This run uses the IHP SG13G2 PDK with a modified .lib file. The gates' delay, capacitance and power values were changed, so the results differ from those of the original IHP SG13G2. The other PDK files (.lef, .gds, wire RC) are unchanged.

## src/rtl/ghost_collision.sv

```systemverilog
// ghost_collision: Pac-Man versus ghost overlap detection plus the
// lives / death-freeze / game-over state machine.
//
// Stage 1 registers a per-ghost overlap vector every cycle. Stage 2 is the
// game-state FSM, which looks at that vector only on frame strobes.
//
// Optional build macro: GHOST_COLLISION_GODMODE_EN
//   When defined, a hit in PLAYING only latches hit_ghost. Lives and state
//   are left alone, so the death path is never entered after start.
module ghost_collision #(
  parameter int HIT_RADIUS   = 6,
  parameter int LIVES        = 3,
  parameter int DEATH_FRAMES = 90
) (
  input  logic       vga_pix_clk,
  input  logic       rst,
  input  logic       frame_stb,
  input  logic       start,
  input  logic [8:0] x_pac,
  input  logic [8:0] y_pac,
  input  logic [8:0] x_red,
  input  logic [8:0] y_red,
  input  logic [8:0] x_blue,
  input  logic [8:0] y_blue,
  input  logic [8:0] x_yellow,
  input  logic [8:0] y_yellow,
  input  logic [8:0] x_pink,
  input  logic [8:0] y_pink,
  output logic       freeze,
  output logic       respawn,
  output logic [1:0] lives,
  output logic       game_over,
  output logic [3:0] hit_ghost,
  output logic [2:0] state
);

  // Parameters resized once so every compare below is width-matched.
  localparam logic [9:0] HIT_R      = 10'(HIT_RADIUS);
  localparam logic [1:0] LIVES_INIT = 2'(LIVES);
  localparam logic [7:0] DEATH_LIM  = 8'(DEATH_FRAMES);

  typedef enum logic [2:0] {
    ST_IDLE      = 3'd0,
    ST_PLAYING   = 3'd1,
    ST_DYING     = 3'd2,
    ST_RESPAWN   = 3'd3,
    ST_GAME_OVER = 3'd4
  } state_t;

  // Per-axis closeness test. The difference is taken as a 10-bit two's
  // complement value so the 9-bit coordinates never overflow, and there is
  // deliberately no wrap-around: the tunnel edges are far apart.
  function automatic logic axis_near(input logic [8:0] a, input logic [8:0] b);
    logic [9:0] diff;
    logic [9:0] mag;
    diff = {1'b0, a} - {1'b0, b};
    mag  = diff[9] ? (~diff + 10'd1) : diff;
    return (mag < HIT_R);
  endfunction

  logic [3:0] hit_d, hit_q;

  state_t     state_q, state_d;
  logic       freeze_q, freeze_d;
  logic       respawn_q, respawn_d;
  logic [1:0] lives_q, lives_d;
  logic       game_over_q, game_over_d;
  logic [3:0] hit_ghost_q, hit_ghost_d;
  logic [7:0] cnt_q, cnt_d;
  logic [7:0] cnt_inc;

  // Stage 1: overlap vector {pink, yellow, blue, red} from current positions.
  always_comb begin
    hit_d    = 4'b0000;
    hit_d[0] = axis_near(x_pac, x_red)    && axis_near(y_pac, y_red);
    hit_d[1] = axis_near(x_pac, x_blue)   && axis_near(y_pac, y_blue);
    hit_d[2] = axis_near(x_pac, x_yellow) && axis_near(y_pac, y_yellow);
    hit_d[3] = axis_near(x_pac, x_pink)   && axis_near(y_pac, y_pink);
  end

  // Stage 1 register: hit vector lags positions by one cycle.
  always_ff @(posedge vga_pix_clk) begin
    if (rst) hit_q <= 4'b0000;
    else     hit_q <= hit_d;
  end

  // Stage 2 next-state and next-output logic; every output is precomputed
  // here so that it comes straight out of a flop.
  always_comb begin
    state_d     = state_q;
    freeze_d    = freeze_q;
    respawn_d   = 1'b0;
    lives_d     = lives_q;
    game_over_d = game_over_q;
    hit_ghost_d = hit_ghost_q;
    cnt_d       = cnt_q;
    cnt_inc     = cnt_q + 8'd1;

    case (state_q)
      ST_IDLE: begin
        freeze_d = 1'b1;
        if (start) begin
          respawn_d = 1'b1;
          freeze_d  = 1'b0;
          state_d   = ST_PLAYING;
        end
      end

      ST_PLAYING: begin
        freeze_d = 1'b0;
        if (frame_stb && (hit_q != 4'b0000)) begin
          hit_ghost_d = hit_q;
`ifdef GHOST_COLLISION_GODMODE_EN
          state_d     = ST_PLAYING;
`else
          lives_d     = lives_q - 2'd1;
          cnt_d       = 8'd0;
          freeze_d    = 1'b1;
          state_d     = ST_DYING;
`endif
        end
      end

      ST_DYING: begin
        freeze_d = 1'b1;
        if (frame_stb) begin
          cnt_d = cnt_inc;
          if (cnt_inc == DEATH_LIM) begin
            if (lives_q == 2'd0) begin
              game_over_d = 1'b1;
              state_d     = ST_GAME_OVER;
            end else begin
              respawn_d = 1'b1;
              state_d   = ST_RESPAWN;
            end
          end
        end
      end

      ST_RESPAWN: begin
        freeze_d = 1'b0;
        state_d  = ST_PLAYING;
      end

      ST_GAME_OVER: begin
        freeze_d    = 1'b1;
        game_over_d = 1'b1;
        if (start) begin
          lives_d     = LIVES_INIT;
          hit_ghost_d = 4'b0000;
          respawn_d   = 1'b1;
          freeze_d    = 1'b0;
          game_over_d = 1'b0;
          state_d     = ST_PLAYING;
        end
      end

      default: begin
        freeze_d    = 1'b1;
        game_over_d = 1'b0;
        state_d     = ST_IDLE;
      end
    endcase
  end

  // Stage 2 register: FSM state, frame counter and all registered outputs.
  always_ff @(posedge vga_pix_clk) begin
    if (rst) begin
      state_q     <= ST_IDLE;
      freeze_q    <= 1'b1;
      respawn_q   <= 1'b0;
      lives_q     <= LIVES_INIT;
      game_over_q <= 1'b0;
      hit_ghost_q <= 4'b0000;
      cnt_q       <= 8'd0;
    end else begin
      state_q     <= state_d;
      freeze_q    <= freeze_d;
      respawn_q   <= respawn_d;
      lives_q     <= lives_d;
      game_over_q <= game_over_d;
      hit_ghost_q <= hit_ghost_d;
      cnt_q       <= cnt_d;
    end
  end

  assign freeze    = freeze_q;
  assign respawn   = respawn_q;
  assign lives     = lives_q;
  assign game_over = game_over_q;
  assign hit_ghost = hit_ghost_q;
  assign state     = state_q;

endmodule

```

## config.mk

```make
export PLATFORM = ihp-sg13g2
export DESIGN_NAME = ghost_collision
export DESIGN_NICKNAME = d
export VERILOG_FILES = /design/src/rtl/ghost_collision.sv
export SDC_FILE = /design/constraint.sdc
export NUM_CORES = 1
export LEC_CHECK = 0
export ABC_AREA = 1
export BUFFER_PORTS_ARGS = -buffer_cell sg13g2_buf_4
export CORE_UTILIZATION = 54
export CTS_CLUSTER_DIAMETER = 40
export DETAILED_ROUTE_END_ITERATION = 16
export HOLD_SLACK_MARGIN = 0.05
export LIB_FILES = /design/modified/sg13g2_stdcell_typ_1p20V_25C.lib
export PLACE_DENSITY = 0.91
export RECOVER_POWER = 50
export SETUP_SLACK_MARGIN = 0.2
export SYNTH_ARGS = -nofsm -noshare
export SYNTH_HDL_FRONTEND = slang
export SYNTH_SLANG_ARGS = --single-unit
```

## constraint.sdc

```tcl
create_clock -name vga_pix_clk -period 2 [get_ports vga_pix_clk]
set_input_delay 0.6 -clock vga_pix_clk [delete_from_list [all_inputs] [get_ports vga_pix_clk]]
set_output_delay 0.6 -clock vga_pix_clk [all_outputs]
set_load 0.05 [all_outputs]
```

## ihp-sg13g2_excerpts/config.mk

```make
# From ihp-sg13g2/config.mk (excerpt)
# The design's config.mk overrides what is set with ?=.
export DONT_USE_CELLS += \
sg13g2_lgcp_1 \
sg13g2_sighold \
sg13g2_slgcp_1 \
sg13g2_dfrbp_2
export IO_PLACER_V ?= Metal2
export IO_PLACER_H ?= Metal3
export MIN_ROUTING_LAYER    ?= Metal2
export MAX_ROUTING_LAYER    ?= Metal5
```

## ihp-sg13g2_excerpts/tech.lef

```lef
# From ihp-sg13g2/lef/sg13g2_tech.lef (excerpt)
LAYER Metal1
  TYPE ROUTING ;
  DIRECTION HORIZONTAL ;
  PITCH 0.42 ;
  WIDTH 0.16 ;
END Metal1
LAYER Metal2
  TYPE ROUTING ;
  DIRECTION VERTICAL ;
  PITCH 0.48 ;
  WIDTH 0.20 ;
END Metal2
LAYER Metal3
  TYPE ROUTING ;
  DIRECTION HORIZONTAL ;
  PITCH 0.42 ;
  WIDTH 0.20 ;
END Metal3
LAYER Metal4
  TYPE ROUTING ;
  DIRECTION VERTICAL ;
  PITCH 0.48 ;
  WIDTH 0.20 ;
END Metal4
LAYER Metal5
  TYPE ROUTING ;
  DIRECTION HORIZONTAL ;
  PITCH 0.42 ;
  WIDTH 0.20 ;
END Metal5
# From ihp-sg13g2/lef/sg13g2_stdcell.lef (excerpt)
SITE CoreSite
  CLASS CORE ;
  SIZE 0.48 BY 3.78 ;
END CoreSite
```

## ihp-sg13g2_excerpts/setRC.tcl

```tcl
# From ihp-sg13g2/setRC.tcl (excerpt)
# kohm/um and pF/um, for estimates until the routed wires are extracted.
set_layer_rc -layer Metal2 -resistance 2.53519E-03 -capacitance 1.69121E-04
set_layer_rc -layer Metal3 -resistance 1.54329E-03 -capacitance 1.82832E-04
set_layer_rc -layer Metal4 -resistance 6.31424E-04 -capacitance 1.66454E-04
set_layer_rc -layer Metal5 -resistance 6.84051E-04 -capacitance 8.57431E-05
set_wire_rc -signal -resistance 2.07259E-03 -capacitance 1.73072E-04
set_wire_rc -clock -resistance 2.48603E-03 -capacitance 1.44812E-04
```

## ihp-sg13g2_excerpts/modified/cells.lib

```liberty
/* modified .lib: these are not the original PDK's values */
/* An excerpt, not the whole library; the values are the modified ones that the flow read. Cells:
   for some kinds of gate, the type with the most total area after synthesis of the first run. It
   also covers part of the worst setup path after synthesis of the first run. Delay tables are given
   for some arcs of that path, cut to the rows and columns near its slews and loads. Further tables
   are examples, with their first few index points only. Other cells, attributes and tables are
   omitted. */
/* /design/modified/sg13g2_stdcell_typ_1p20V_25C.lib (modified) */
library (sg13g2_stdcell_typ_1p20V_25C) {
  delay_model : table_lookup;
  capacitive_load_unit (1,pf);
  leakage_power_unit : "1pW";
  time_unit : "1ns";
  voltage_unit : "1V";
  nom_voltage : 1.2;
  power_lut_template (POWER_7x7ds1) {
    variable_1 : input_transition_time;
    variable_2 : total_output_net_capacitance;
  }
  lu_table_template (TIMING_DELAY_7x7ds1) {
    variable_1 : input_net_transition;
    variable_2 : total_output_net_capacitance;
  }
  power_lut_template (passive_POWER_7x1ds1) {
    variable_1 : input_transition_time;
  }
  cell (sg13g2_a21oi_1) {
    area : 9.072;
    cell_leakage_power : 251.849;
    pin (Y) {
      direction : "output";
      function : "!((A1*A2)+B1)";
      timing () {
        related_pin : "A1";
        timing_sense : negative_unate;
        timing_type : combinational;
        cell_rise (TIMING_DELAY_7x7ds1) {
          index_1 ("0.0186, 0.0966, 0.174");
          index_2 ("0.001, 0.0234, 0.039");
          values ( \
            "0.0562922, 0.214444, 0.322483", \
            "0.0871774, 0.253394, 0.361943", \
            "0.104084, 0.286142, 0.396072" \
          );
        }
      }
    }
    pin (A1) {
      direction : "input";
      capacitance : 0.00217002;
    }
    pin (A2) {
      direction : "input";
      capacitance : 0.00219563;
    }
    pin (B1) {
      direction : "input";
      capacitance : 0.00207237;
    }
  }
  cell (sg13g2_and2_1) {
    area : 9.072;
    cell_leakage_power : 261.459;
    pin (X) {
      direction : "output";
      function : "(A*B)";
      timing () {
        related_pin : "A";
        timing_sense : positive_unate;
        timing_type : combinational;
        cell_rise (TIMING_DELAY_7x7ds1) {
          index_1 ("0.0186, 0.0966, 0.174");
          index_2 ("0.001, 0.0234");
          values ( \
            "0.0948054, 0.193167", \
            "0.140837, 0.24059", \
            "0.171044, 0.271979" \
          );
        }
      }
    }
    pin (A) {
      direction : "input";
      capacitance : 0.00226288;
    }
    pin (B) {
      direction : "input";
      capacitance : 0.00225715;
    }
  }
  cell (sg13g2_buf_1) {
    area : 7.2576;
    cell_leakage_power : 263.658;
    pin (X) {
      direction : "output";
      function : "A";
    }
    pin (A) {
      direction : "input";
      capacitance : 0.00165227;
    }
  }
  cell (sg13g2_buf_16) {
    area : 45.36;
    pin (X) {
      direction : "output";
      function : "A";
      timing () {
        related_pin : "A";
        timing_sense : positive_unate;
        timing_type : combinational;
        cell_fall (TIMING_DELAY_7x7ds1) {
          index_1 ("0.0186, 0.0966, 0.174");
          index_2 ("0.001, 0.3744");
          values ( \
            "0.0656478, 0.134742", \
            "0.104163, 0.174604", \
            "0.129736, 0.2023" \
          );
        }
      }
    }
    pin (A) {
      direction : "input";
      capacitance : 0.0124464;
    }
  }
  cell (sg13g2_buf_8) {
    area : 23.5872;
    pin (X) {
      direction : "output";
      function : "A";
      timing () {
        related_pin : "A";
        timing_sense : positive_unate;
        timing_type : combinational;
        cell_rise (TIMING_DELAY_7x7ds1) {
          index_1 ("0.0186, 0.0966");
          index_2 ("0.001, 0.1872, 0.312");
          values ( \
            "0.0581052, 0.133859, 0.179481", \
            "0.0974256, 0.174403, 0.21987" \
          );
        }
      }
    }
    pin (A) {
      direction : "input";
      capacitance : 0.00625302;
    }
  }
  cell (sg13g2_dfrbpq_1) {
    area : 48.9888;
    cell_leakage_power : 1066.98;
    pin (Q) {
      direction : "output";
      function : "IQ";
      timing () {
        related_pin : "CLK";
        timing_sense : non_unate;
        timing_type : rising_edge;
        cell_rise (TIMING_DELAY_7x7ds1) {
          index_1 ("0.0186, 0.0966, 0.174");
          index_2 ("0.001, 0.0234");
          values ( \
            "0.181322, 0.257005", \
            "0.224904, 0.301254", \
            "0.25468, 0.33089" \
          );
        }
      }
    }
    pin (CLK) {
      direction : "input";
      capacitance : 0.00252041;
      internal_power () {
        rise_power (passive_POWER_7x1ds1) {
          index_1 ("0.0186, 0.0966");
          values ( \
            "0.0133666, 0.0128992" \
          );
        }
      }
    }
    pin (D) {
      direction : "input";
      capacitance : 0.00129185;
    }
    pin (RESET_B) {
      direction : "input";
      capacitance : 0.00462886;
    }
    ff (IQ,IQN) {
      clear : "RESET_B'";
      clocked_on : "CLK";
      next_state : "D";
    }
  }
  cell (sg13g2_inv_1) {
    area : 5.4432;
    cell_leakage_power : 130.417;
    pin (Y) {
      direction : "output";
      function : "!(A)";
      timing () {
        related_pin : "A";
        timing_sense : negative_unate;
        timing_type : combinational;
        cell_rise (TIMING_DELAY_7x7ds1) {
          index_1 ("0.0186, 0.0966");
          index_2 ("0.001, 0.0234");
          values ( \
            "0.0283793, 0.117158", \
            "0.0549701, 0.175783" \
          );
        }
      }
    }
    pin (A) {
      direction : "input";
      capacitance : 0.00249468;
    }
  }
  cell (sg13g2_nand2_1) {
    area : 7.2576;
    cell_leakage_power : 177.928;
    pin (Y) {
      direction : "output";
      function : "!(A*B)";
      timing () {
        related_pin : "A";
        timing_sense : negative_unate;
        timing_type : combinational;
        cell_fall (TIMING_DELAY_7x7ds1) {
          index_1 ("0.0186, 0.0966");
          index_2 ("0.001, 0.0234, 0.039");
          values ( \
            "0.0388926, 0.160143, 0.242369", \
            "0.0682812, 0.213623, 0.296928" \
          );
        }
      }
    }
    pin (A) {
      direction : "input";
      capacitance : 0.00308795;
    }
    pin (B) {
      direction : "input";
      capacitance : 0.00318659;
    }
  }
  cell (sg13g2_nand2_2) {
    area : 10.8864;
    pin (Y) {
      direction : "output";
      function : "!(A*B)";
      timing () {
        related_pin : "A";
        timing_sense : negative_unate;
        timing_type : combinational;
        cell_fall (TIMING_DELAY_7x7ds1) {
          index_1 ("0.0966, 0.174");
          index_2 ("0.001, 0.0468, 0.078");
          values ( \
            "0.0627768, 0.219152, 0.305976", \
            "0.0779926, 0.265537, 0.357689" \
          );
        }
      }
    }
    pin (A) {
      direction : "input";
      capacitance : 0.00598303;
    }
    pin (B) {
      direction : "input";
      capacitance : 0.00611305;
    }
  }
  cell (sg13g2_nor2_1) {
    area : 7.2576;
    cell_leakage_power : 95.362;
    pin (Y) {
      direction : "output";
      function : "!(A+B)";
      internal_power () {
        related_pin : "B";
        rise_power (POWER_7x7ds1) {
          index_1 ("0.0186, 0.0966");
          index_2 ("0.001, 0.0234");
          values ( \
            "0.00199674, 0.00237021", \
            "0.00192217, 0.00214379" \
          );
        }
      }
    }
    pin (A) {
      direction : "input";
      capacitance : 0.00291905;
    }
    pin (B) {
      direction : "input";
      capacitance : 0.0028023;
    }
  }
  cell (sg13g2_nor2b_2) {
    area : 12.7008;
    pin (Y) {
      direction : "output";
      function : "!(A+!B_N)";
      timing () {
        related_pin : "A";
        timing_sense : negative_unate;
        timing_type : combinational;
        cell_fall (TIMING_DELAY_7x7ds1) {
          index_1 ("0.0186, 0.0966, 0.174, 0.3294");
          index_2 ("0.001, 0.0468");
          values ( \
            "0.0200522, 0.0762119", \
            "0.0392955, 0.122412", \
            "0.0494213, 0.157155", \
            "0.06187, 0.209249" \
          );
        }
      }
    }
    pin (A) {
      direction : "input";
      capacitance : 0.00544478;
    }
    pin (B_N) {
      direction : "input";
      capacitance : 0.00257325;
    }
  }
  cell (sg13g2_nor3_1) {
    area : 9.072;
    pin (Y) {
      direction : "output";
      function : "!(A+B+C)";
      timing () {
        related_pin : "C";
        timing_sense : negative_unate;
        timing_type : combinational;
        cell_rise (TIMING_DELAY_7x7ds1) {
          index_1 ("0.0186, 0.0966, 0.174");
          index_2 ("0.001, 0.0234");
          values ( \
            "0.05497, 0.255903", \
            "0.079928, 0.28532", \
            "0.0963977, 0.315647" \
          );
        }
      }
    }
    pin (A) {
      direction : "input";
      capacitance : 0.00289054;
    }
    pin (B) {
      direction : "input";
      capacitance : 0.00290137;
    }
    pin (C) {
      direction : "input";
      capacitance : 0.00278281;
    }
  }
  cell (sg13g2_o21ai_1) {
    area : 9.072;
    cell_leakage_power : 203.89;
    pin (Y) {
      direction : "output";
      function : "!((A1+A2)*B1)";
      timing () {
        related_pin : "A1";
        timing_sense : negative_unate;
        timing_type : combinational;
        cell_rise (TIMING_DELAY_7x7ds1) {
          index_1 ("0.0186, 0.0966, 0.174");
          index_2 ("0.001, 0.0234, 0.039");
          values ( \
            "0.106278, 0.355567, 0.526265", \
            "0.151604, 0.407091, 0.578238", \
            "0.181076, 0.451186, 0.62296" \
          );
        }
      }
    }
    pin (A1) {
      direction : "input";
      capacitance : 0.00242752;
    }
    pin (A2) {
      direction : "input";
      capacitance : 0.00240523;
    }
    pin (B1) {
      direction : "input";
      capacitance : 0.00231093;
    }
  }
  cell (sg13g2_or2_1) {
    area : 9.072;
    cell_leakage_power : 147.066;
    pin (X) {
      direction : "output";
      function : "(A+B)";
      timing () {
        related_pin : "A";
        timing_sense : positive_unate;
        timing_type : combinational;
        cell_rise (TIMING_DELAY_7x7ds1) {
          index_1 ("0.0186, 0.0966");
          index_2 ("0.001, 0.0234, 0.039");
          values ( \
            "0.106533, 0.231224, 0.313313", \
            "0.176772, 0.302453, 0.384641" \
          );
        }
      }
    }
    pin (A) {
      direction : "input";
      capacitance : 0.00219719;
    }
    pin (B) {
      direction : "input";
      capacitance : 0.00204444;
    }
  }
  cell (sg13g2_tiehi) {
    area : 7.2576;
    cell_leakage_power : 120.777;
    pin (L_HI) {
      direction : "output";
      function : "1";
    }
  }
  cell (sg13g2_xnor2_1) {
    area : 14.5152;
    cell_leakage_power : 249.302;
    pin (Y) {
      direction : "output";
      function : "!(A^B)";
      timing () {
        related_pin : "A";
        timing_sense : non_unate;
        timing_type : combinational;
        cell_rise (TIMING_DELAY_7x7ds1) {
          index_1 ("0.0186, 0.0966");
          index_2 ("0.001, 0.0234");
          values ( \
            "0.069083, 0.236747", \
            "0.104061, 0.2776" \
          );
        }
      }
      internal_power () {
        related_pin : "B";
        rise_power (POWER_7x7ds1) {
          index_1 ("0.0186, 0.0966");
          index_2 ("0.001, 0.0234");
          values ( \
            "0.00715919, 0.00712944", \
            "0.00685572, 0.00699761" \
          );
        }
      }
    }
    pin (A) {
      direction : "input";
      capacitance : 0.00539692;
    }
    pin (B) {
      direction : "input";
      capacitance : 0.00488478;
    }
  }
}
```

(results with the modified .lib)
[Use of the excerpt's cells after synthesis of the first run]
Cells by type
  nor2_1: count 298, area 2162.8 um2
  dfrbpq_1: count 24, area 1175.7 um2
  xnor2_1: count 52, area 754.8 um2
  nor3_1: count 70, area 635.0 um2
  inv_1: count 87, area 473.6 um2
  nand2_1: count 61, area 442.7 um2
  nor2b_2: count 26, area 330.2 um2
  a21oi_1: count 23, area 208.7 um2
  nand2_2: count 11, area 119.8 um2
  buf_1: count 10, area 72.6 um2
  buf_8: count 2, area 47.2 um2
  and2_1: count 5, area 45.4 um2
  buf_16: count 1, area 45.4 um2
  o21ai_1: count 5, area 45.4 um2
  or2_1: count 2, area 18.1 um2
  tiehi: count 1, area 7.3 um2
  types not in the excerpt (16): count 226, area 2538.0 um2
  all cells: count 904, area 9122.5 um2

[Cell delays on the worst setup path before layout of the first run]
Ideal clock, no wire load.
Start of the path
  kind: input -> register
  input arrival: 0.6000 ns
Arc by arc
  buf_16: arc A to X, transitions fall to fall, input slew 0.0000 ns, load capacitance 0.0240 pF, cell delay 0.0607 ns
  xnor2_1: arc A to Y, transitions fall to rise, input slew 0.0207 ns, load capacitance 0.0115 pF, cell delay 0.1489 ns
  nor2b_2: arc B_N to Y, transitions rise to rise, input slew 0.1575 ns, load capacitance 0.0056 pF, cell delay 0.1501 ns
  nor2b_2: arc A to Y, transitions rise to fall, input slew 0.0499 ns, load capacitance 0.0102 pF, cell delay 0.0412 ns
  nor2b_2: arc A to Y, transitions fall to rise, input slew 0.0340 ns, load capacitance 0.0056 pF, cell delay 0.0487 ns
  nor2b_2: arc A to Y, transitions rise to fall, input slew 0.0438 ns, load capacitance 0.0102 pF, cell delay 0.0392 ns
  nor2b_2: arc A to Y, transitions fall to rise, input slew 0.0341 ns, load capacitance 0.0111 pF, cell delay 0.0655 ns
  nor2b_2: arc A to Y, transitions rise to fall, input slew 0.0657 ns, load capacitance 0.0102 pF, cell delay 0.0462 ns
  nor2b_2: arc A to Y, transitions fall to rise, input slew 0.0340 ns, load capacitance 0.0056 pF, cell delay 0.0487 ns
  nor2b_2: arc A to Y, transitions rise to fall, input slew 0.0438 ns, load capacitance 0.0106 pF, cell delay 0.0399 ns
  nor3_2: arc C to Y, transitions fall to rise, input slew 0.0345 ns, load capacitance 0.0111 pF, cell delay 0.0971 ns
  nor2b_2: arc A to Y, transitions rise to fall, input slew 0.1080 ns, load capacitance 0.0080 pF, cell delay 0.0540 ns
  nor2b_2: arc A to Y, transitions fall to rise, input slew 0.0364 ns, load capacitance 0.0064 pF, cell delay 0.0517 ns
  buf_8: arc A to X, transitions rise to rise, input slew 0.0473 ns, load capacitance 0.0312 pF, cell delay 0.0849 ns
  nor2b_2: arc A to Y, transitions rise to fall, input slew 0.0314 ns, load capacitance 0.0052 pF, cell delay 0.0287 ns
  nor3_2: arc C to Y, transitions fall to rise, input slew 0.0263 ns, load capacitance 0.0031 pF, cell delay 0.0583 ns
  nand2_1: arc A to Y, transitions rise to fall, input slew 0.0611 ns, load capacitance 0.0027 pF, cell delay 0.0652 ns
  nor3_1: arc C to Y, transitions fall to rise, input slew 0.0467 ns, load capacitance 0.0061 pF, cell delay 0.1099 ns
  nand2_2: arc A to Y, transitions rise to fall, input slew 0.1181 ns, load capacitance 0.0056 pF, cell delay 0.0836 ns
  nor2_2: arc A to Y, transitions fall to rise, input slew 0.0603 ns, load capacitance 0.0013 pF, cell delay 0.0528 ns
End of the path
  arrival time: 1.9755 ns
  required time: 1.8589 ns
  path slack: -0.1166 ns

(results with the modified .lib)
==> results of run 1 <==
==> Yosys cell counts, types with 3 or more instances <==
| master | count |
|---|---|
| nor3_1 | 70 |
| xor2_1 | 26 |
| nor2b_2 | 26 |
| and2_1 | 5 |
| xnor2_1 | 52 |
| nand2b_1 | 12 |
| a21oi_2 | 9 |
| buf_2 | 6 |
| nand2_1 | 61 |
| a21oi_1 | 23 |
| inv_1 | 87 |
| nor2_1 | 298 |
| nand3_1 | 8 |
| o21ai_1 | 5 |
| nor3_2 | 22 |
| a22oi_1 | 9 |
| nor2b_1 | 69 |
| nor2_2 | 45 |
| dfrbpq_1 | 24 |
| inv_2 | 8 |
| nor4_1 | 4 |
| buf_1 | 10 |
| inv_4 | 3 |
| nand2_2 | 11 |
==> logic make-up (layout without fill, tap and decap cells) <==
family	Yosys count	after routing	share of synthesized area
AO/OA/AOI/OAI	46	46	0.0529
XOR/XNOR	78	78	0.124
buffers and inverters	120	533	0.0915
flip-flops	24	24	0.129
other	1	24	0.000796
AND/OR/NAND/NOR	635	635	0.602
==> cell type report <==
cell class	count	area (µm²)	share of cell area
multi-input combinational	759	7460	0.548
timing repair buffer	428	4080	0.300
clock buffer	5	72.6	0.00534
sequential	24	1180	0.0865
tie	24	174	0.0128
inverter	100	642	0.0472
==> how the worst max path moves through the flow <==
| stage | from | to | slack [ps] | depth (start not counted) |
|---|---|---|---|---|
| after global placement | y_pac[1] | hit_q[0]$_SDFF_PP0_ | -280 | 19 |
| final | x_pac[1] | hit_q[0]$_SDFF_PP0_ | -440 | 19 |
| after detailed placement | y_pac[3] | hit_q[2]$_SDFF_PP0_ | -450 | 19 |
| after floorplan | y_pac[2] | hit_q[2]$_SDFF_PP0_ | -90 | 16 |
| after global routing | x_pac[1] | hit_q[0]$_SDFF_PP0_ | -500 | 19 |
| after CTS | y_pac[2] | hit_q[2]$_SDFF_PP0_ | -120 | 20 |
==> cells in the final DEF, fill, tap and decap left out, drive strengths merged <==
cell type and count:
a21oi 32, xnor2 52, nand3 8, nor4 5, nor2 343, dfrbpq 24, and2 5, nor3 92
or2 2, tiehi 24, buf 433, nor2b 95, nand2 72, a22oi 9, o21ai 5, inv 100
nand2b 13, xor2 26
==> critical path: cells and delay by family <==
family,cells,cell delay [ps]
AO/OA/AOI/OAI,1,140
XOR/XNOR,1,250
buffers and inverters,2,100
AND/OR/NAND/NOR,15,1360
==> per-stage QoR <==
stage / area [µm²] / TNS (ps)
6_report: 13600 / -1450
5_1_grt: 13600 / -1750
4_1_cts: 13100 / -275
3_5_place_dp: 12400 / -1520
3_3_place_gp: 12400 / -970
2_1_floorplan: 9330 / -166
==> per-layer routing <==
layer,part of all wire,global-route usage,wire [µm],vias up
Metal2,0.44,0.389,15900,3764
Metal3,0.33,0.167,11700,1031
Metal4,0.23,0.0552,8100,32
Metal1,-,-,-,3659
Metal5,0.0034,0,123,-
==> where the power goes <==
part,total [mW],switching [mW],internal [mW]
sequential,0.835,0.0115,0.824
combinational,1.65,0.938,0.714
clock,0.207,0.105,0.102
==> repair_timing <==
| action | 4_1_cts | 5_1_grt |
|---|---|---|
| resized for setup | 41 | 69 |
| pin swaps | 38 | 61 |
| hold buffers | 0 | 0 |
| setup endpoints to repair | 4 | 10 |
| setup buffers | 46 | 33 |
==> sequential cells by signal, indices dropped and copies added (netlist names) <==
| register | cells |
|---|---|
| respawn | 1 |
| state | 3 |
| hit_ghost | 4 |
| freeze | 1 |
| game_over | 1 |
| cnt_q | 8 |
| lives | 2 |
| hit_q | 4 |
==> results_dict.tcl, run 1 <==
set metrics [dict create \
    period_share 1.22 \
    drv_fanout 0 \
    coreArea_um2 16700 \
    place_ws_ps -446 \
    relSlewSlack 0.860 \
    violations "setup timing" \
    fp-row-count 34 \
    hp-start "cnt_q[3]$_SDFFE_PP0P_" \
    leakagePower_nw 633 \
    worstPathArrival_ps 2470 \
    num-fill-cells 575 \
    rsz0062_at_grt "yes" \
    crit_chain "buf_8, inv_8, nand2_1, a21oi_2, nor2_2, nor2_2, nor2b_1, nor2_2, nor2b_2, nor3_2, nor3_2, nor2_2, xor2_1, nand2_1, nor2_1, nor2_1, nor2_2, nand2_2, nor3_2" \
    vias 8486 \
    antenna_found_initial 0 \
    min_to "cnt_q[3]$_SDFFE_PP0P_" \
    layout.cells.non_filler 1340 \
    die_width_um 165 \
    worstHoldPathCells 2 \
    nets 1436 \
    finalCriticalPeriod_ps 2440 \
    critPathMostFrequentCell "nor2_2" \
    antenna-diode-count 0 \
    yosysTopAreaCell "nor2_1" \
    cpPeakStageDelay_ps 250 \
    cp_slowest_cell "xor2_1" \
    pin_count 106 \
    clkTransAtPathRegs_ps 40 \
    nWellTaps 0 \
    cp.required_ps 2030 \
    grt_max_degree 9 \
    dp.cells 1256 \
    h-tree-depth 2 \
    ys_seq_elements 24 \
    outcome "finished with violations" \
    path_max_fanout 5 \
    wl_per_cell_um 26.7 \
    cp-start-kind "primary input" \
    syn-instance-count 904 \
    hold_violations 0 \
    yosysSeqAreaShare 0.129 \
    fin_util 0.816 \
    timing.hold.ws_ps 350 \
    cts_buffer_depth 2 \
    dr.first_iter.drc_count 1072 \
    r2r_cells 13 \
    die-height_um 165 \
    drtAntennaViolNets 0 \
    grt_pass1_vias 7010 \
    drc 0 \
    ys_top_cells_by_area "nor2_1 (24%), dfrbpq_1 (13%), xnor2_1 (8.3%)" \
    worstReg2RegEnd "cnt_q[7]$_SDFFE_PP0P_" \
    final_max_slew_viol_count 0 \
    numCtsBuffers 5 \
    area_growth_pct 49.1 \
    synth_cell_types 32 \
    worst_pin_slew_ps 352 \
    skew_ps 13.9 \
    path_class "in -> reg" \
    setup_violations 4 \
    drive_gt1_frac 0.254 \
    syn-cell-area_um2 9120 \
    max_freq_ghz 0.410 \
    via_per_inst 6.33 \
    cts_tree "built" \
    ys_warn_count 1 \
    reg2reg_from "state[0]$_SDFFE_PP0P_" \
    dp.final_hpwl_mm 19.9 \
    grt_first_pass_wirelength_mm 45.1 \
    firstDrtPassIters 5 \
    synth_top_area_frac 0.237 \
    cp-end-kind "flip-flop" \
    place.gp.congestion 0.490 \
    setup_ws_ps -441 \
    initial_utilization 0.548 \
    reg2reg_slack_ps 330 \
    cts_sinks 24 \
    grt_util_all_layers 0.145 \
    insertion_delay_ps 200 \
    maxCapViolCount 0 \
    power_density_nw_per_um2 198 \
    grt.overflow.total 0 \
    hold_class "reg -> reg" \
    routed_wl_mm 35.8 \
    clockRootBuffer "buf_4" \
    port_buffers 105 \
    syn_area_per_cell_um2 10.1 \
    vdd.ir_drop.worst_v 0.00305 \
    synthFlopType "dfrbpq_1" \
    die_area_um2 27200 \
    p_total_mw 2.69 \
]
No activity file was read; power rests on OpenSTA's default activity.
==> run 2: changes to the inputs <==
--- a/config.mk
+++ b/config.mk
@@ -7,12 +7,14 @@
 export LEC_CHECK = 0
 export ABC_AREA = 1
 export BUFFER_PORTS_ARGS = -buffer_cell sg13g2_buf_4
-export CORE_UTILIZATION = 54
+export CELL_PAD_IN_SITES_DETAIL_PLACEMENT = 1
+export CELL_PAD_IN_SITES_GLOBAL_PLACEMENT = 1
+export CORE_UTILIZATION = 39
 export CTS_CLUSTER_DIAMETER = 40
 export DETAILED_ROUTE_END_ITERATION = 16
 export HOLD_SLACK_MARGIN = 0.05
 export LIB_FILES = /design/modified/sg13g2_stdcell_typ_1p20V_25C.lib
-export PLACE_DENSITY = 0.91
+export PLACE_DENSITY = 0.92
 export RECOVER_POWER = 50
 export SETUP_SLACK_MARGIN = 0.2
 export SYNTH_ARGS = -nofsm -noshare
(results with the modified .lib)
==> results_dict.tcl, run 2 (synthesis results as in run 1) <==
set metrics [dict create \
    outcome "finished with violations" \
    violations "setup timing" \
    cts_tree "built" \
    insertion_delay_ps 150 \
    grt_first_pass_wirelength_mm 54.8 \
    place.gp.congestion 0.497 \
    h-tree-depth 2 \
    dp.final_hpwl_mm 24.9 \
    grt_pass1_vias 7552 \
    regMostFlops "cnt_q" \
    cts_buffer_depth 2 \
    num-fill-cells 1949 \
    wl_per_cell_um 30.8 \
    drc 0 \
    rsz0062_at_grt "yes" \
    firstDrtPassIters 5 \
    finalCriticalPeriod_ps 2460 \
    path_class "in -> reg" \
    cp-start-kind "primary input" \
    numCtsBuffers 5 \
    drtAntennaViolNets 0 \
    cp-end-kind "flip-flop" \
    hold_violations 0 \
    drive_gt1_frac 0.263 \
    final_max_slew_viol_count 0 \
    grt_max_degree 9 \
    leakagePower_nw 931 \
    vdd.ir_drop.worst_v 0.00487 \
    largest_reg_flops 8 \
    port_buffers 105 \
    relSlewSlack 0.883 \
    die_width_um 188 \
    setup_ws_ps -461 \
    crit_chain "buf_16, inv_4, nand2_2, a21oi_2, inv_1, a21oi_2, nor2b_1, nor2_2, nor2b_2, nor2_2, nor2_2, nor2b_2, nor2b_2, nor2b_2, nor2_2, buf_1, nor2b_1, nor2_1, nor2b_2, nor2_1, nor2_2, nand2_2, nor2_1" \
    worst_pin_slew_ps 292 \
    initial_utilization 0.395 \
    cpPeakStageDelay_ps 120 \
    fp-row-count 40 \
    hold_class "reg -> reg" \
    cp_slowest_cell "a21oi_2" \
    nWellTaps 0 \
    worstPathArrival_ps 2460 \
    maxCapViolCount 0 \
    antenna-diode-count 0 \
    drv_fanout 0 \
    dr.first_iter.drc_count 833 \
    die-height_um 188 \
    power_density_nw_per_um2 213 \
    p_total_mw 2.93 \
    coreArea_um2 23100 \
    grt.overflow.total 0 \
    setup_violations 4 \
    grt_util_all_layers 0.133 \
    die_area_um2 35300 \
    nets 1454 \
    final_common_cell "buf_1" \
    clockRootBuffer "buf_8" \
    via_per_inst 6.32 \
    reg2reg_slack_ps 290 \
    multi_input_area_um2 7520 \
    cts_sinks 24 \
    max_freq_ghz 0.406 \
    cp.required_ps 2000 \
    clkTransAtPathRegs_ps 40 \
    pin_count 106 \
    period_share 1.23 \
    timing.hold.ws_ps 350 \
    final_cell_mix "buf_1 (323), nor2_1 (256), buf_4 (89), nor2_2 (87), inv_1 (80)" \
    fin_util 0.595 \
    regArea_um2 1180 \
    area_growth_pct 50.5 \
    path_max_fanout 7 \
    hold_buffers 0 \
    routed_wl_mm 41.9 \
    skew_ps 12.1 \
    vias 8586 \
    antenna_found_initial 0 \
]
==> run 2: cell types whose count changed in the layout (fill, tap and decap cells not counted), moves of 4 or more <==
cell     delta
buf_4       -5
buf_8       +5
nand2_1     -4
nor2_1      -8
nand2_2     +4
nor2_2      +8
buf_1      +19
==> run 2: worst paths after layout <==
path,from,depth (start not counted),to
worst min-delay path,cnt_q[3]$_SDFFE_PP0P_,2,cnt_q[3]$_SDFFE_PP0P_
worst max register to register,state[0]$_SDFFE_PP0P_,10,lives[0]$_SDFFE_PP1P_
worst min register to register,cnt_q[3]$_SDFFE_PP0P_,2,cnt_q[3]$_SDFFE_PP0P_
worst max-delay path,x_pac[1],23,hit_q[1]$_SDFF_PP0_
==> run 2: cell type report <==
class	count	share of cell area
Sequential cell	24	0.0857
Timing Repair Buffer	446	0.298
Clock buffer	5	0.00859
Inverter	100	0.0464
Tie cell	24	0.0127
Multi-Input combinational cell	759	0.548
==> run 2: report_power, final <==
| group | switching (mW) | total, mW | internal (mW) |
|---|---|---|---|
| Sequential | 0.0126 | 0.839 | 0.827 |
| Combinational | 1.01 | 1.75 | 0.736 |
| Clock | 0.136 | 0.340 | 0.204 |
| Total | 1.16 | 2.93 | 1.77 |
==> run 2: critical path: cells and delay by family <==
kind / cells / cell delay (ps)
compound gates: 2 / 220
simple gates: 17 / 1330
buf+inv: 4 / 310
==> run 2: per-stage QoR <==
| stage | std cells | cell area, µm² | setup WS, ps | setup TNS [ps] |
|---|---|---|---|---|
| after floorplan | 927 | 9330 | -86.7 | -166 |
| after global placement | 1249 | 12300 | -222 | -816 |
| after detailed placement | 1249 | 12300 | -462 | -1630 |
| after CTS | 1314 | 13200 | -162 | -576 |
| after global routing | 1358 | 13700 | -601 | -2160 |
| final | 1358 | 13700 | -461 | -1690 |
==> run 2: metal layers <==
| metal | global-route usage | wire [µm] |
|---|---|---|
| Metal5 | 0 | 58 |
| Metal4 | 0.0161 | 5730 |
| Metal3 | 0.161 | 14300 |
| Metal2 | 0.382 | 21800 |
==> run 2: timing repair <==
action                     in CTS  in global routing
gates resized for setup        55                 73
setup endpoints to repair       5                 12
setup buffers                  60                 44
cloned                          0                  0
hold endpoints to repair        0                  0
pin swaps                      48                 65
==> run 3: changes to the inputs <==
--- a/config.mk
+++ b/config.mk
@@ -14,9 +14,9 @@
 export DETAILED_ROUTE_END_ITERATION = 16
 export HOLD_SLACK_MARGIN = 0.05
 export LIB_FILES = /design/modified/sg13g2_stdcell_typ_1p20V_25C.lib
-export PLACE_DENSITY = 0.92
+export PLACE_DENSITY_LB_ADDON = 0.1
 export RECOVER_POWER = 50
-export SETUP_SLACK_MARGIN = 0.2
+export SETUP_SLACK_MARGIN = 0.15
 export SYNTH_ARGS = -nofsm -noshare
 export SYNTH_HDL_FRONTEND = slang
 export SYNTH_SLANG_ARGS = --single-unit
(results with the modified .lib)
==> results_dict.tcl, run 3 (synthesis results as in run 1) <==
set metrics [dict create \
    outcome "finished with violations" \
    violations "setup timing" \
    relSlewSlack 0.899 \
    place.gp.congestion 0.518 \
    antenna-diode-count 0 \
    power.internal_mw 1.74 \
    grt_max_degree 9 \
    skew_ps 4.39 \
    die-height_um 188 \
    routed_wl_mm 30.5 \
    numCtsBuffers 5 \
    drive_gt1_frac 0.244 \
    p_total_mw 2.72 \
    reg2reg_from "cnt_q[1]$_SDFFE_PP0P_" \
    worstPathArrival_ps 2390 \
    die_area_um2 35300 \
    hold_class "reg -> reg" \
    final_common_cell "buf_1" \
    coreArea_um2 23100 \
    final_max_slew_viol_count 0 \
    clkTransAtPathRegs_ps 30 \
    nWellTaps 0 \
    area_growth_pct 49.6 \
    final_cell_mix "buf_1 (332), nor2_1 (258), buf_4 (88), inv_1 (86), nor2_2 (85)" \
    firstDrtPassIters 5 \
    switching_power_mw 0.979 \
    seqPwrFrac 0.309 \
    port_buffers 105 \
    crit_path_end "hit_q[1]$_SDFF_PP0_" \
    rsz0062_at_grt "yes" \
    p_comb_frac 0.572 \
    drtAntennaViolNets 0 \
    path_class "in -> reg" \
    nets 1454 \
    grt_first_pass_wirelength_mm 42.4 \
    final_cell_area_um2 13600 \
    cts_buffer_depth 2 \
    grt_pass1_vias 6826 \
    clockRootBuffer "buf_8" \
    vdd.ir_drop.worst_v 0.00437 \
    insertion_delay_ps 140 \
    maxCapViolCount 0 \
    largest_reg_flops 8 \
    critical_path.startpoint "y_pac[0]" \
    setup_violations 4 \
    drv_fanout 0 \
    reg2reg_slack_ps 290 \
    power_density_nw_per_um2 199 \
    pin_count 106 \
    hold_buffers 0 \
    grt_util_all_layers 0.0991 \
    drc 0 \
    setup_ws_ps -383 \
    swShare 0.360 \
    vias 7070 \
    placed_area_um2 12500 \
    h-tree-depth 2 \
    leakagePower_nw 971 \
    place_ws_ps -370 \
    max_freq_ghz 0.420 \
    worst_pin_slew_ps 252 \
    dp.final_hpwl_mm 22.3 \
    period_share 1.19 \
    regMostFlops "cnt_q" \
    initial_utilization 0.395 \
    dr.first_iter.drc_count 394 \
    p_clk_frac 0.118 \
    timing.hold.ws_ps 338 \
    via_per_inst 5.21 \
    grt.overflow.total 0 \
    fp-row-count 40 \
    cp-start-kind "primary input" \
    r2r_cells 12 \
    cp.required_ps 2010 \
    cts_sinks 24 \
    worstReg2RegEnd "game_over$_SDFFE_PP0P_" \
    path_max_fanout 6 \
    finalCriticalPeriod_ps 2380 \
    hold_violations 0 \
    wl_per_cell_um 22.5 \
    antenna_found_initial 0 \
    cts_tree "built" \
    die_width_um 188 \
    cp-end-kind "flip-flop" \
]
-- run 3: layout make-up --
| cell class | count | area, µm² |
|---|---|---|
| clock buffer | 5 | 118 |
| tie | 24 | 174 |
| fill | 1956 | 9430 |
| sequential | 24 | 1180 |
| multi-input combinational | 759 | 7480 |
| timing repair buffer | 446 | 4050 |
| inverter | 100 | 650 |
-- run 3: timing repair --
item	4_1_cts	5_1_grt
resized for setup	27	77
setup buffers	46	37
endpoints found under the setup margin	4	8
pin swaps	44	79
-- run 3: power groups by stage --
stage                     Sequential, mW  Clock [mW]  Combinational, mW
after floorplan                    0.887           0              0.781
after global placement             0.849           0               1.30
after detailed placement           0.850           0               1.35
after CTS                          0.842       0.328               1.41
after global routing               0.843       0.341               1.72
final                              0.841       0.322               1.56
-- run 3: per-stage QoR --
| step | utilization | std cells | setup TNS (ps) |
|---|---|---|---|
| final | 0.591 | 1358 | -1350 |
| after detailed placement | 0.541 | 1270 | -1230 |
| after floorplan | - | 927 | -166 |
| after global routing | 0.591 | 1358 | -1890 |
| after CTS | 0.568 | 1321 | -528 |
| after global placement | 0.541 | 1270 | -871 |
-- run 3: worst min path at each step --
stage | startpoint | to | slack [ps] | cells after the start
after detailed placement | cnt_q[3]$_SDFFE_PP0P_ | cnt_q[3]$_SDFFE_PP0P_ | 330 | 2
final | cnt_q[3]$_SDFFE_PP0P_ | cnt_q[3]$_SDFFE_PP0P_ | 340 | 2
after CTS | cnt_q[3]$_SDFFE_PP0P_ | cnt_q[3]$_SDFFE_PP0P_ | 340 | 2
after global placement | cnt_q[3]$_SDFFE_PP0P_ | cnt_q[3]$_SDFFE_PP0P_ | 330 | 2
after global routing | cnt_q[3]$_SDFFE_PP0P_ | cnt_q[3]$_SDFFE_PP0P_ | 350 | 2
after floorplan | cnt_q[7]$_SDFFE_PP0P_ | cnt_q[7]$_SDFFE_PP0P_ | 300 | 1
-- run 3: metal layers --
| layer | GRT usage | routed length [µm] |
|---|---|---|
| Metal5 | 0 | 0 |
| Metal4 | 0 | 1150 |
| Metal3 | 0.138 | 11000 |
| Metal2 | 0.274 | 18400 |
-- run 3: worst max-delay path, cell delays in order --
cell and delay (ps):
buf_16 60, inv_16 40, nand2_2 70, a21oi_2 130, nor2_2 60, nor2_2 80, nor2b_2 50, buf_1 90
nor2_2 60, xor2_1 180, nand2b_1 140, nor2_2 80, nand2_2 100, buf_2 110, nor3_2 150, nor2_2 80
nor2b_2 70, nor2_2 40, nor2_2 60, nand2_2 80, nor2_2 60
